[src/rtl/hazard_controller.sv]
`default_nettype none
// ============================================================================
// hazard_controller : stall/flush/nop sequencer for the five-stage pipeline.
// Optional statistics counters are built when HAZARD_STATS_EN is defined.
// Revision: 1.0
// ============================================================================
module hazard_controller #(
  parameter int REG_ADDR_WIDTH    = 5,
  parameter int INIT_FLUSH_CYCLES = 4,
  parameter int MAX_WAIT          = 15
) (
  input  logic                      clk,
  input  logic                      reset,
  input  logic [REG_ADDR_WIDTH-1:0] id_rs,
  input  logic [REG_ADDR_WIDTH-1:0] id_rt,
  input  logic                      id_uses_rt,
  input  logic                      ex_mem_read,
  input  logic [REG_ADDR_WIDTH-1:0] ex_reg_dst,
  input  logic                      ex_mispredict,
  input  logic                      mem_req,
  input  logic                      dmem_ready,
  input  logic                      imem_ready,
  output logic                      pc_stall,
  output logic                      if_id_stall,
  output logic                      id_ex_stall,
  output logic                      ex_mem_stall,
  output logic                      if_id_flush,
  output logic                      id_ex_flush,
  output logic                      ex_mem_flush,
  output logic                      mem_wb_flush,
  output logic                      pipe_nop,
  output logic                      mem_timeout
`ifdef HAZARD_STATS_EN
  ,
  output logic [31:0]               stall_count,
  output logic [31:0]               flush_count
`endif
);

  localparam int WAIT_W = $clog2(MAX_WAIT + 1);
  localparam int INIT_W = $clog2(INIT_FLUSH_CYCLES + 1);
  localparam logic [WAIT_W-1:0] WAIT_MAX  = WAIT_W'(MAX_WAIT);
  localparam logic [INIT_W-1:0] INIT_LAST = INIT_W'(INIT_FLUSH_CYCLES - 1);

  typedef enum logic [1:0] {
    S_INIT     = 2'd0,
    S_RUN      = 2'd1,
    S_MEM_WAIT = 2'd2,
    S_HALT     = 2'd3
  } state_t;

  state_t              state_q, state_d;
  logic [INIT_W-1:0]   init_cnt_q, init_cnt_d;
  logic [WAIT_W-1:0]   wait_cnt_q, wait_cnt_d;
  logic                mem_timeout_q, mem_timeout_d;
  logic                w_run_decode;
  logic                w_load_use;

  // Register 0 is hardwired, so a load targeting it can never create a hazard.
  assign w_load_use = ex_mem_read && (ex_reg_dst != '0) &&
                      ((ex_reg_dst == id_rs) || (id_uses_rt && (ex_reg_dst == id_rt)));

  assign mem_timeout = mem_timeout_q;

  always_comb begin
    state_d       = state_q;
    init_cnt_d    = init_cnt_q;
    wait_cnt_d    = wait_cnt_q;
    mem_timeout_d = mem_timeout_q;
    w_run_decode  = 1'b0;
    pc_stall      = 1'b0;
    if_id_stall   = 1'b0;
    id_ex_stall   = 1'b0;
    ex_mem_stall  = 1'b0;
    if_id_flush   = 1'b0;
    id_ex_flush   = 1'b0;
    ex_mem_flush  = 1'b0;
    mem_wb_flush  = 1'b0;
    pipe_nop      = 1'b0;

    case (state_q)
      S_INIT: begin
        pc_stall     = 1'b1;
        if_id_flush  = 1'b1;
        id_ex_flush  = 1'b1;
        ex_mem_flush = 1'b1;
        mem_wb_flush = 1'b1;
        if (init_cnt_q == INIT_LAST) begin
          state_d    = S_RUN;
          init_cnt_d = '0;
        end else begin
          init_cnt_d = init_cnt_q + 1'b1;
        end
      end
      S_RUN: begin
        if (mem_req && !dmem_ready) begin
          pc_stall     = 1'b1;
          if_id_stall  = 1'b1;
          id_ex_stall  = 1'b1;
          ex_mem_stall = 1'b1;
          mem_wb_flush = 1'b1;
          state_d      = S_MEM_WAIT;
          wait_cnt_d   = WAIT_W'(1);
        end else begin
          w_run_decode = 1'b1;
        end
      end
      S_MEM_WAIT: begin
        if (dmem_ready) begin
          w_run_decode = 1'b1;
          state_d      = S_RUN;
          wait_cnt_d   = '0;
        end else begin
          pc_stall     = 1'b1;
          if_id_stall  = 1'b1;
          id_ex_stall  = 1'b1;
          ex_mem_stall = 1'b1;
          mem_wb_flush = 1'b1;
          if (wait_cnt_q == WAIT_MAX) begin
            state_d       = S_HALT;
            mem_timeout_d = 1'b1;
          end else begin
            wait_cnt_d = wait_cnt_q + 1'b1;
          end
        end
      end
      default: begin
        pc_stall     = 1'b1;
        if_id_stall  = 1'b1;
        id_ex_stall  = 1'b1;
        ex_mem_stall = 1'b1;
        mem_wb_flush = 1'b1;
        pipe_nop     = 1'b1;
      end
    endcase

    // Shared by RUN and the MEM_WAIT release cycle; the memory condition is already excluded.
    if (w_run_decode) begin
      if (ex_mispredict) begin
        if_id_flush = 1'b1;
        id_ex_flush = 1'b1;
      end else if (w_load_use) begin
        pc_stall    = 1'b1;
        if_id_stall = 1'b1;
        id_ex_flush = 1'b1;
      end else if (!imem_ready) begin
        pc_stall    = 1'b1;
        if_id_flush = 1'b1;
      end
    end
  end

  always_ff @(posedge clk or posedge reset) begin
    if (reset) begin
      state_q       <= S_INIT;
      init_cnt_q    <= '0;
      wait_cnt_q    <= '0;
      mem_timeout_q <= 1'b0;
    end else begin
      state_q       <= state_d;
      init_cnt_q    <= init_cnt_d;
      wait_cnt_q    <= wait_cnt_d;
      mem_timeout_q <= mem_timeout_d;
    end
  end

`ifdef HAZARD_STATS_EN
  logic [31:0] stall_count_q;
  logic [31:0] flush_count_q;
  logic        w_stall_evt;
  logic        w_flush_evt;

  assign w_stall_evt = pc_stall && ((state_q == S_RUN) || (state_q == S_MEM_WAIT));
  assign w_flush_evt = w_run_decode && ex_mispredict;
  assign stall_count = stall_count_q;
  assign flush_count = flush_count_q;

  always_ff @(posedge clk or posedge reset) begin
    if (reset) begin
      stall_count_q <= '0;
      flush_count_q <= '0;
    end else begin
      if (w_stall_evt && (stall_count_q != 32'hFFFF_FFFF)) stall_count_q <= stall_count_q + 32'd1;
      if (w_flush_evt && (flush_count_q != 32'hFFFF_FFFF)) flush_count_q <= flush_count_q + 32'd1;
    end
  end
`endif

endmodule
`default_nettype wire

[config.mk]
export PLATFORM = asap7
export DESIGN_NAME = hazard_controller
export DESIGN_NICKNAME = d
export VERILOG_FILES = /design/src/rtl/hazard_controller.sv
export SDC_FILE = /design/constraint.sdc
export NUM_CORES = 1
export LEC_CHECK = 0
export ABC_AREA = 1
export BUFFER_PORTS_ARGS = -buffer_cell BUFx4_ASAP7_75t_R
export CAP_MARGIN = 0
export CORE_ASPECT_RATIO = 1.2
export CORE_MARGIN = 1.2
export CORE_UTILIZATION = 49
export CORNER = TC
export DETAILED_ROUTE_END_ITERATION = 10
export PLACE_DENSITY = 0.75
export SLEW_MARGIN = 30
export SYNTH_ARGS = -nofsm -noshare
export SYNTH_HDL_FRONTEND = slang
export SYNTH_SLANG_ARGS = --single-unit
[constraint.sdc]
# times in ps, capacitances in fF
create_clock -name clk -period 705 [get_ports clk]
set_clock_uncertainty 20 [all_clocks]
set_input_delay 141 -clock clk [delete_from_list [all_inputs] [get_ports clk]]
set_output_delay 141 -clock clk [all_outputs]
set_load 2 [all_outputs]
======== Yosys cells after proc, flatten, opt, wreduce, memory -nomap -nowiden ========
Index checks and enable logic that the tools add are counted.
storage, ports and cells
  flip-flop bits (word level) ............. 10
  output and inout bits ................... 10
operators by class
  reduce and logical (&&, ||, !) cells .... 14
  bitwise logic cells ..................... 1
  muxes and demuxes ....................... 33
  $add $sub $neg .......................... 2
  equal/unequal tests ..................... 10
operators with widths
  cell                                            count
  2-to-1 mux 1 bit                                20
  2-to-1 mux 4 bit                                3
  == test 5 bit                                   2
  2-to-1 mux 2 bit                                4
  case mux 4 bit (2 select lines)                 1
  inequality test 3 bit (second input constant)   2
  case mux 2 bit (3 select lines)                 1
  AND reduction 3 bit                             2
  nonzero test 5 bit                              1
  adder 4 x 1 -> 4 bit (second input constant)    1
  == test 4 bit (second input constant)           1
  logical AND 1 bit                               4
  inequality test 2 bit (second input constant)   2
  case mux 1 bit (2 select lines)                 2
  AND reduction 4 bit                             1
  adder 3 x 1 -> 3 bit (second input constant)    1
  == test 3 x 2 -> 1 bit (second input constant)  1
  2-to-1 mux 3 bit                                1
  case mux 1 bit (3 select lines)                 1
  nonzero test 3 bit                              1
  OR reduction 3 bit                              1
  == test 2 x 1 -> 1 bit (second input constant)  1
  == test 2 bit (second input constant)           1
  logical NOT 2 bit                               1
  4 further kinds                                 4

======== Logic depth before layout (Yosys ltp) ========
Gate-level depths: netlist of the first run.
  depth after elaboration ................. 8
  depth in mapped cells ................... 7
  mapped depth without buffers ............ 7

======== Worst setup path after synthesis of the first run ========
OpenSTA, ideal clock, no wires.
  path kind ............................... input-to-output
  start point ............................. in id_rs[4]
  end point ............................... out id_ex_flush
  stages on the path ...................... 6
  data arrival time ....................... 268.4 ps
  slack ................................... 275.6 ps
  data required time ...................... 544.0 ps
  cell sequence ........................... XNOR2x2 -> NAND3x1 -> NOR2x1 -> OAI21x1 -> AND2x2 -> OAI21x1
on the way
  longest elaborated chain between the ends .. 6
ends and longest elaborated chain
  element             line  text
  start: declaration  14    input logic [REG_ADDR_WIDTH-1:0] id_rs,
  == test 5 bit       61    ((ex_reg_dst == id_rs) || (id_uses_rt && (ex_reg_dst == id_rt)));
  logical OR 1 bit    61
  logical AND 1 bit   60    assign w_load_use = ex_mem_read && (ex_reg_dst != '0) &&
  2-to-1 mux 1 bit    142   end else if (w_load_use) begin
  2-to-1 mux 1 bit    139   if (ex_mispredict) begin
  2-to-1 mux 1 bit    138   if (w_run_decode) begin
  end: declaration    28    output logic id_ex_flush,
No other way between the ends.

======== Worst setup path after layout of the first run ========
  start point ............................. in ex_reg_dst[4]
  end point ............................... out id_ex_flush
on the way
  longest elaborated chain between the ends .. 7
  elaborated cells between the ends (all ways) .. 10
ends and longest elaborated chain
  element              line  text
  start: declaration   18    input logic [REG_ADDR_WIDTH-1:0] ex_reg_dst,
  == test 5 bit        61
  logical AND 1 bit    61
  logical OR 1 bit     61
  logical AND 1 bit *  60
  2-to-1 mux 1 bit *   142
  2-to-1 mux 1 bit *   139
  2-to-1 mux 1 bit *   138
Mark *: on every way between the ends. The rest lies on a longest branch, timed or not.

==> impl_metrics.csv, run 1 <==
group,metric,value,unit
critical_path,crit_family,"simple AND/OR/NAND/NOR gates",
synth,yosys_warnings,1,
synth,avgSynthCellArea,0.128,um2
clock_network,cts.sinks,10,
synth,syn_area,12.2,um2
routing,drt_wl_total,233,um
floorplan,core_area,23.0,um2
sta,fin_setup_tns,0,ps
routing,vias,926,
routing,vias_per_cell,5.23,
critical_path,cp_max_fo,4,
place,place.detailed.hpwl,207,um
floorplan,pin_count,33,
floorplan,die_w,6.95,um
floorplan,die_y,7.86,um
routing,drtAntennaViolNets,0,
sta,relSlewSlack,73.6,%
cells_and_area,fin_area,17.3,um2
place,port-buffer-count,32,
clock_network,cts_buffers,3,
routing,routedWlPerCell,1.32,um
sta,finalHoldViolations,0,
grt,grt_usage,5.75,%
critical_path,path_class,"primary input to output pin",
grt,grt_start_max_net_pins,11,
clock_network,clk_latency,39,ps
worst_hold_path,hold_class,"flip-flop to flip-flop",
cells_and_area,layout-drive-gt1-share,48.9,%
cells_and_area,multi_input_area,7.38,um2
status,status,"finished clean",
clock_network,ctsHoldBuffers,0,
routing,dr.pass1.iters,1,
flow_run,max-cap-violations,0,
sta,max_freq,2060,MHz
critical_path,crit_buf_inv,2,
critical_path,cp_cell_sequence,"BUFx4 -> XNOR2x2 -> NAND3x1 -> NOR2x1 -> OAI21x1 -> AND2x2 -> OAI21x1 -> BUFx4",
clock_network,clockRootBuffer,"BUFx2",
critical_path,slowest_stage,"XNOR2x2",
cells_and_area,finalNonFillerCells,177,
synth,yosysSeqAreaShare,31.1,%
place,gp_congestion,0.490,
place,dp_cells,173,
clock_network,clk_path_buf_depth,2,
clock_network,cts_tree,"built",
power,power,121,uW
sta,setup_viol,0,
cells_and_area,area_growth_syn_to_layout,41.8,%
floorplan,start_util,52.9,%
clock_network,cts_setup_buffers,0,
grt,grt_pass1_vias,975,
sta,drv_slew,0,
synth,synth_flop_cell,"DFFASRHQNx1",
clock_network,path_clk_slew,21,ps
cells_and_area,final_nets,163,
sta,post-route-period-util,68.9,%
floorplan,die-area,54.6,um2
synth,postSynth.asyncResetShare,100,%
place,dpl-instance-area,16.9,um2
sta,finalCriticalPeriod,486,ps
sta,worst_pin_slew,84.6,ps
critical_path,critPathRequiredTime,544,ps
routing,drtIter0Drc,0,
cells_and_area,diodes,0,
floorplan,rows,19,
cells_and_area,regArea,3.79,um2
sta,rsz0062_at_grt,"no",
routing,drc_errors,0,
clock_network,cts.htree.levels,1,
synth,synth_cell_types,26,
power,powerDensity,7030,nW/um2
critical_path,worstPathArrival,325,ps
cells_and_area,fill_cells,137,
synth,synthCells,95,
synth,synth-seq-cells,10,
power,irDropWorstVdd,2.54,mV
critical_path,slowest_delay,36,ps
clock_network,cts_resized,0,
power,p_leak,12.9,nW
grt,grt.overflow.total,0,
grt,grt_pass1_wl,406,um
critical_path,worstSetupEndpointType,"output pin",
critical_path,startpoint_type,"primary input",
[area by class of cell]
type	instances	area share, %
sequential	10	22.0
clock buffer	4	2.28
inverter	19	5.15
tie	10	2.53
tap	38	6.42
timing repair buffer	32	18.9
multi-input combinational	64	42.7
[cell usage after synthesis (all sizes together), types with 2 or more instances]
library cell	instances	share of area (%)
INV	19	7.3
NAND2	11	8.4
XNOR2	11	14
DFFASRHQN	10	31
OR3	7	5.1
OAI21	6	5.7
AND2	5	3.6
AO21	4	3.0
NOR2	4	3.4
OA21	4	3.4
XOR2	3	4.0
AO22	2	2.2
[power by group]
part	internal (mW)	switching (mW)	total, mW
clock network	0.00906	0.00570	0.0148
logic	0.0417	0.0357	0.0774
registers	0.0229	0.00618	0.0291
total	0.0737	0.0476	0.121
[logic make-up after synthesis]
group / after synthesis / share of synthesized area, %
compound gates: 19 / 17.6
xor+xnor: 14 / 18.4
simple gates: 31 / 24.6
other cells: 1 / 0.359
buf+inv: 20 / 7.90
flops: 10 / 31.1
[placed cells by master, fill, tap and decap left out, types with 2 or more instances in the layout]
master	n
TIEHIx1	10
OR3x1	6
DFFASRHQNx1	10
OAI21x1	6
AO22x1	2
NAND2x1	10
NOR2x1	3
XNOR2x2	11
BUFx2	3
XOR2x2	3
INVx2	4
OA21x2	4
AO21x1	3
BUFx4	32
INVx1	15
AND2x2	5
[per-stage QoR]
stage	util [%]	hold WS, ps	worst slack (ps)
2_1_floorplan	-	33.8	276
3_3_place_gp	73.4	36.0	222
3_5_place_dp	73.4	36.2	219
4_1_cts	75.1	35.9	218
5_1_grt	75.1	38.6	211
6_report	75.1	35.2	219
[flip-flops by register name (all words and copies together) (netlist names)]
| register | cells |
|---|---|
| init_cnt_q | 3 |
| mem_timeout | 1 |
| state_q | 2 |
| wait_cnt_q | 4 |
[metal layers]
layer	part of all wire [%]	track usage (%)	wire length, um
M3	41	9.46	96
M7	0	0	0
M5	8.6	3.69	20
M4	13	4.06	31
M2	36	11.6	85
M6	0	0	0
[worst paths after layout]
path | start | end | slack, ps | depth (start not counted)
setup / recovery | ex_reg_dst[4] | id_ex_flush | 219 | 8
hold / removal | mem_timeout$_DFFE_PP0P_ | mem_timeout$_DFFE_PP0P_ | 35 | 1
setup reg to reg | state_q[0]$_DFFE_PP0P_ | wait_cnt_q[0]$_DFFE_PP0P_ | 454 | 7
hold reg to reg | mem_timeout$_DFFE_PP0P_ | mem_timeout$_DFFE_PP0P_ | 35 | 1
max in group asynchronous | reset | state_q[1]$_DFFE_PP0P_ | 539 | 2
min in group asynchronous | reset | wait_cnt_q[3]$_DFFE_PP0P_ | 104 | 2
(Power assumes the default switching activity.)
==> inputs of run 2 (changes only) <==
CORE_UTILIZATION = 45   (was 49)
PLACE_DENSITY = 0.72   (was 0.75)
clock period = 440 ps   (was 705 ps; I/O delays follow)
==> run 2 against run 1 <==
Global-route usage shrank 0.42 points. Largest cell class unchanged. Combinational power is 59% higher. Final cell count is 1.1% higher. Register-to-register slack lost 260 ps. Highest routed layer unchanged. Largest power group unchanged. Flip-flop and latch count unchanged.
==> impl_metrics.csv, run 2 (synthesized netlist as in run 1, its figures left out) <==
group,metric,value,unit
cells_and_area,final_cell_mix,"BUFx4, INVx1, XNOR2x2",
sta,max_freq,2560,MHz
routing,drt_wl_total,232,um
routing,dr.pass1.iters,2,
cells_and_area,area_growth_syn_to_layout,42.3,%
cells_and_area,finalNonFillerCells,179,
sta,drv_slew,0,
clock_network,cts_buffers,3,
power,intPower,118,uW
grt,grt_usage,5.33,%
cells_and_area,diodes,0,
routing,vias_per_cell,5.21,
power,p_leak,12.9,nW
power,p_seq_share,24.1,%
critical_path,cp_common_cell,"INVx2",
critical_path,critPathRequiredTime,332,ps
cells_and_area,reg_top3,"wait_cnt_q: 4 flops, init_cnt_q: 3 flops, state_q: 2 flops",
critical_path,path_class,"flip-flop to output pin",
critical_path,worstSetupEndpointType,"output pin",
floorplan,start_util,48.0,%
critical_path,slowest_stage,"DFFASRHQNx1",
power,irDropWorstVdd,4.97,mV
floorplan,pin_count,33,
floorplan,rows,20,
floorplan,die-area,57.9,um2
routing,wl_m4,22,um
power,p_sw,75.6,uW
critical_path,crit_family,"buffers and inverters",
sta,finalHoldViolations,0,
clock_network,cts_resized,0,
place,place.detailed.hpwl,213,um
routing,drtIter0Drc,7,
status,status,"finished clean",
place,port-buffer-count,32,
routing,routedLengthm2,71,um
sta,finalCriticalPeriod,391,ps
clock_network,clk_latency,40,ps
critical_path,startpoint_type,"flip-flop",
cells_and_area,final_nets,163,
sta,holdWs,36.0,ps
routing,vias,933,
clock_network,clk_path_buf_depth,2,
place,dpl-instance-area,16.9,um2
power,pwr-share-clk,12.4,%
cells_and_area,postLayoutCoreUtil,68.3,%
cells_and_area,fin_area,17.3,um2
grt,grt_pass1_wl,405,um
place,gp_congestion,0.462,
power,netSwitchingFraction,39.0,%
power,powerDensity,11200,nW/um2
critical_path,cp_cell_sequence,"INVx2 -> NOR2x2 -> NAND2x2 -> INVx1 -> OR3x2 -> INVx2 -> OAI21x1 -> BUFx4",
routing,m3_length,115,um
cells_and_area,layout-drive-gt1-share,48.9,%
cells_and_area,top_register,"wait_cnt_q",
sta,fin_setup_tns,0,ps
clock_network,cts.sinks,10,
clock_network,ctsHoldBuffers,0,
clock_network,clockRootBuffer,"BUFx2",
sta,setup_viol,0,
sta,setup_slack,49.0,ps
sta,worst_pin_slew,85.6,ps
floorplan,die_w,7.15,um
sta,post-route-period-util,88.9,%
routing,drtAntennaViolNets,0,
place,dp_cells,175,
power,power,194,uW
critical_path,worstPathArrival,283,ps
clock_network,cts_tree,"built",
floorplan,core_area,25.4,um2
worst_hold_path,hold_class,"flip-flop to flip-flop",
critical_path,slowest_delay,76,ps
routing,drc_errors,0,
place,dp_slack,61.0,ps
routing,routedWlPerCell,1.30,um
cells_and_area,largest_register_ffs,4,
sta,relSlewSlack,73.3,%
floorplan,die_y,8.10,um
clock_network,cts_setup_buffers,0,
critical_path,crit_buf_inv,4,
grt,grt_start_max_net_pins,11,
sta,rsz0062_at_grt,"no",
grt,grt_pass1_vias,1025,
clock_network,cts.htree.levels,1,
flow_run,max-cap-violations,0,
power,p_comb_share,63.5,%
cells_and_area,final_common_cell,"BUFx4",
critical_path,cp_max_fo,5,
clock_network,path_clk_slew,21,ps
grt,grt.overflow.total,0,
[run 2: cell counts in the layout (fill, tap and decap cells not counted)]
Identical to the previous run, type by type.
[run 2: power groups by stage]
stage / registers (mW) / logic, mW / clock network [mW]
after floorplan: 0.0462 / 0.0885 / 0
after CTS: 0.0468 / 0.125 / 0.0243
final: 0.0466 / 0.123 / 0.0240
after global routing: 0.0477 / 0.130 / 0.0252
after detailed placement: 0.0476 / 0.124 / 0
after global placement: 0.0471 / 0.123 / 0
[run 2: routing by layer]
| metal | share of wire [%] | global-route usage (%) | vias up |
|---|---|---|---|
| M1 | - | - | 375 |
| M2 | 31 | 8.98 | 485 |
| M3 | 50 | 11.4 | 54 |
| M4 | 9.5 | 2.84 | 19 |
| M5 | 9.9 | 2.87 | 0 |
| M6 | 0 | 0 | 0 |
| M7 | 0 | 0 | - |
[run 2: path summary, 6_finish.rpt]
check | from | end | slack [ps] | cells after the start
setup / recovery | state_q[0]$_DFFE_PP0P_ | if_id_stall | 49 | 8
max in group asynchronous | reset | state_q[1]$_DFFE_PP0P_ | 328 | 2
min in group asynchronous | reset | init_cnt_q[1]$_DFFE_PP0P_ | 51 | 2
hold / removal | mem_timeout$_DFFE_PP0P_ | mem_timeout$_DFFE_PP0P_ | 36 | 1
hold reg to reg | mem_timeout$_DFFE_PP0P_ | mem_timeout$_DFFE_PP0P_ | 36 | 1
setup reg to reg | state_q[0]$_DFFE_PP0P_ | wait_cnt_q[1]$_DFFE_PP0P_ | 192 | 6
[run 2: final cells by class]
cell class                 count  area, um2
clock buffer                   4      0.394
fill                         151       8.05
inverter                      19      0.889
multi-input combinational     64       7.38
sequential                    10       3.79
tap                           40       1.17
tie                           10      0.437
timing repair buffer          32       3.27
==> inputs of run 3 (changes only) <==
ABC_AREA = unset   (was 1)
==> run 3 against run 2 <==
Non-clock buffer count did not move. Maximum frequency fell by 2.6%. Sequential share of layout area grew 0.66 points. Combinational power decreased by 88%. Global-route usage up 0.29 points. Design area down 2.9%. Sequential power shrank 58%. Synthesized area is 1.1% lower. Core utilization decreased by 1.2 points. First-iteration DRC count grew 110%. Register-to-register slack worse by 7 ps.
==> impl_metrics.csv, run 3 <==
group,metric,value,unit
status,status,"finished clean",
grt,grt_start_max_net_pins,11,
sta,setup_viol,0,
routing,drtAntennaViolNets,0,
clock_network,cts.sinks,10,
synth,synthCells,89,
floorplan,die-area,57.4,um2
routing,drc_errors,0,
sta,fin_setup_tns,0,ps
critical_path,startpoint_type,"flip-flop",
synth,synth.largest_area_cell,"DFFASRHQNx1",
power,power,57.9,uW
worst_hold_path,hold_class,"flip-flop to flip-flop",
routing,drtIter0Drc,15,
clock_network,cts.htree.levels,1,
sta,rsz0062_at_grt,"no",
critical_path,slowest_stage,"DFFASRHQNx1",
floorplan,core_area,25.1,um2
critical_path,cp_max_fo,7,
cells_and_area,final_nets,154,
flow_run,max-cap-violations,0,
sta,finalHoldViolations,0,
sta,drv_slew,0,
synth,avgSynthCellArea,0.135,um2
synth,synth_cell_types,30,
sta,worst_pin_slew,84.9,ps
clock_network,clockRootBuffer,"BUFx2",
cells_and_area,diodes,0,
cells_and_area,multi_input_area,7.03,um2
clock_network,clk_path_buf_depth,2,
routing,vias,922,
clock_network,ctsHoldBuffers,0,
synth,synth_top_area_share,31.5,%
routing,dr.pass1.iters,2,
power,powerDensity,3450,nW/um2
critical_path,reg2reg_slack,185,ps
sta,finalCriticalPeriod,401,ps
synth,yosysSeqAreaShare,31.5,%
synth,synth_common_cells,"INVx1, XNOR2x2, DFFASRHQNx1",
synth,synth-simple-area-share,21.8,%
synth,postSynth.asyncResetShare,100,%
synth,synth_compound_area_share,20.6,%
synth,yosys_warnings,1,
synth,synthAdderAreaFrac,0,%
routing,wl_m4,31,um
floorplan,pin_count,33,
place,place.detailed.hpwl,213,um
synth,syn_area,12.0,um2
sta,post-route-period-util,91.2,%
routing,m3_length,108,um
cells_and_area,top_register,"wait_cnt_q",
cells_and_area,final_common_cell,"BUFx4",
critical_path,cp-endpoint,"pc_stall",
grt,grt_pass1_wl,418,um
cells_and_area,final_cell_mix,"BUFx4, INVx1, XNOR2x2, DFFASRHQNx1, TIEHIx1",
clock_network,clk_latency,40,ps
critical_path,critPathRequiredTime,332,ps
cells_and_area,postLayoutCoreUtil,67.0,%
clock_network,cts_tree,"built",
sta,max_freq,2490,MHz
cells_and_area,area_growth_syn_to_layout,39.6,%
clock_network,cts_resized,0,
floorplan,die_y,8.07,um
cells_and_area,layout-drive-gt1-share,47.7,%
synth,synth_xor_area_share,16.0,%
routing,drt_wl_total,241,um
sta,relSlewSlack,73.5,%
critical_path,slowest_delay,86,ps
power,p_leak,14.8,nW
synth,synth_flop_cell,"DFFASRHQNx1",
floorplan,rows,20,
synth,synth_comb_area_leader,"simple AND/OR/NAND/NOR gates",
clock_network,cts_buffers,3,
grt,grt.overflow.total,0,
grt,grt_pass1_vias,1026,
synth,synth-seq-cells,10,
critical_path,r2r_end,"wait_cnt_q[2]$_DFFE_PP0P_",
power,irDropWorstVdd,1.85,mV
clock_network,path_clk_slew,21,ps
clock_network,cts_setup_buffers,0,
cells_and_area,reg_top3,"wait_cnt_q: 4 flops, init_cnt_q: 3 flops, state_q: 2 flops",
place,port-buffer-count,32,
critical_path,reg2reg_depth,4,
critical_path,worstSetupEndpointType,"output pin",
cells_and_area,largest_register_ffs,4,
critical_path,timing.rr.start,"state_q[0]$_DFFE_PP0P_",
grt,grt_usage,5.62,%
cells_and_area,regArea,3.79,um2
cells_and_area,fill_cells,152,
floorplan,die_w,7.12,um
routing,routedLengthm2,76,um
critical_path,crit_start,"state_q[1]$_DFFE_PP0P_",
routing,vias_per_cell,5.42,
synth,synth_area_leaders,"DFFASRHQNx1, XNOR2x2, AO21x1",
place,gp_congestion,0.469,
routing,routedWlPerCell,1.42,um
critical_path,cp_cell_sequence,"INVx1 -> AND3x4 -> OR2x2 -> INVx3 -> AO221x2 -> BUFx4",
floorplan,start_util,48.0,%
critical_path,path_class,"flip-flop to output pin",
critical_path,worstPathArrival,293,ps
-- run 3: changes by cell type after synthesis, moves of 3 or more --
cell     change
NAND2x1      -6
AND2x2       -3
OAI21x1      -5
INVx2        -3
AND3x1       +3
INVx1        -3
XOR2x2       -3
AO21x1       +3
-- run 3: cells by family after synthesis --
logic type | count (synthesis)
AOI/OAI and AO/OA | 21
other | 1
buffers and inverters | 19
DFF | 10
and+or+nand+nor | 26
xor gates and xnor gates | 12
-- run 3: worst min path at each step --
stage	from	end	slack (ps)	cells after the start
CTS	mem_timeout$_DFFE_PP0P_	mem_timeout$_DFFE_PP0P_	36	1
floorplan	init_cnt_q[2]$_DFFE_PP0P_	init_cnt_q[2]$_DFFE_PP0P_	34	1
detailed placement	mem_timeout$_DFFE_PP0P_	mem_timeout$_DFFE_PP0P_	37	1
global placement	init_cnt_q[2]$_DFFE_PP0P_	init_cnt_q[2]$_DFFE_PP0P_	35	1
finish	mem_timeout$_DFFE_PP0P_	mem_timeout$_DFFE_PP0P_	35	1
global route	mem_timeout$_DFFE_PP0P_	mem_timeout$_DFFE_PP0P_	38	1
-- run 3: worst max-delay path: cells and delay by family (launching register included) --
family | cells | cell delay, ps
compound gates | 1 | 35
flops | 1 | 86
buf+inv | 3 | 68
simple gates | 2 | 63
-- run 3: per-stage QoR --
step / hold WS [ps] / setup slack [ps] / instances / area [um2]
6_report: 35.4 / 38.6 / 170 / 16.8
5_1_grt: 37.6 / 29.9 / 170 / 16.8
4_1_cts: 36.1 / 37.5 / 170 / 16.8
3_5_place_dp: 36.9 / 61.3 / 166 / 16.4
3_3_place_gp: 35.4 / 61.1 / 166 / 16.4
2_1_floorplan: 33.6 / 113 / 98 / 12.4
-- run 3: where the power goes --
part	switching, mW	leakage, nW	internal (mW)	total, mW
clock network	0.00936	0.443	0.0145	0.0239
logic	0.00492	12.6	0.00933	0.0143
registers	0.000426	1.72	0.0193	0.0198
total	0.0147	14.8	0.0432	0.0579
-- run 3: layer usage --
metal	vias up	GRT usage, %	part of all wire, %
M3	63	10.1	45
M5	0	4.64	10
M7	-	0	0
M2	468	9.85	32
M1	372	-	-
M4	19	3.45	13
M6	0	0	0
-- run 3: layout make-up --
cell class	instances	area share, %
tie cells	10	2.60
inverters	15	4.34
clock buffers	4	2.34
well taps	40	6.94
flip-flops and latches	10	22.5
multi-input cells	59	41.8
repair buffers	32	19.4
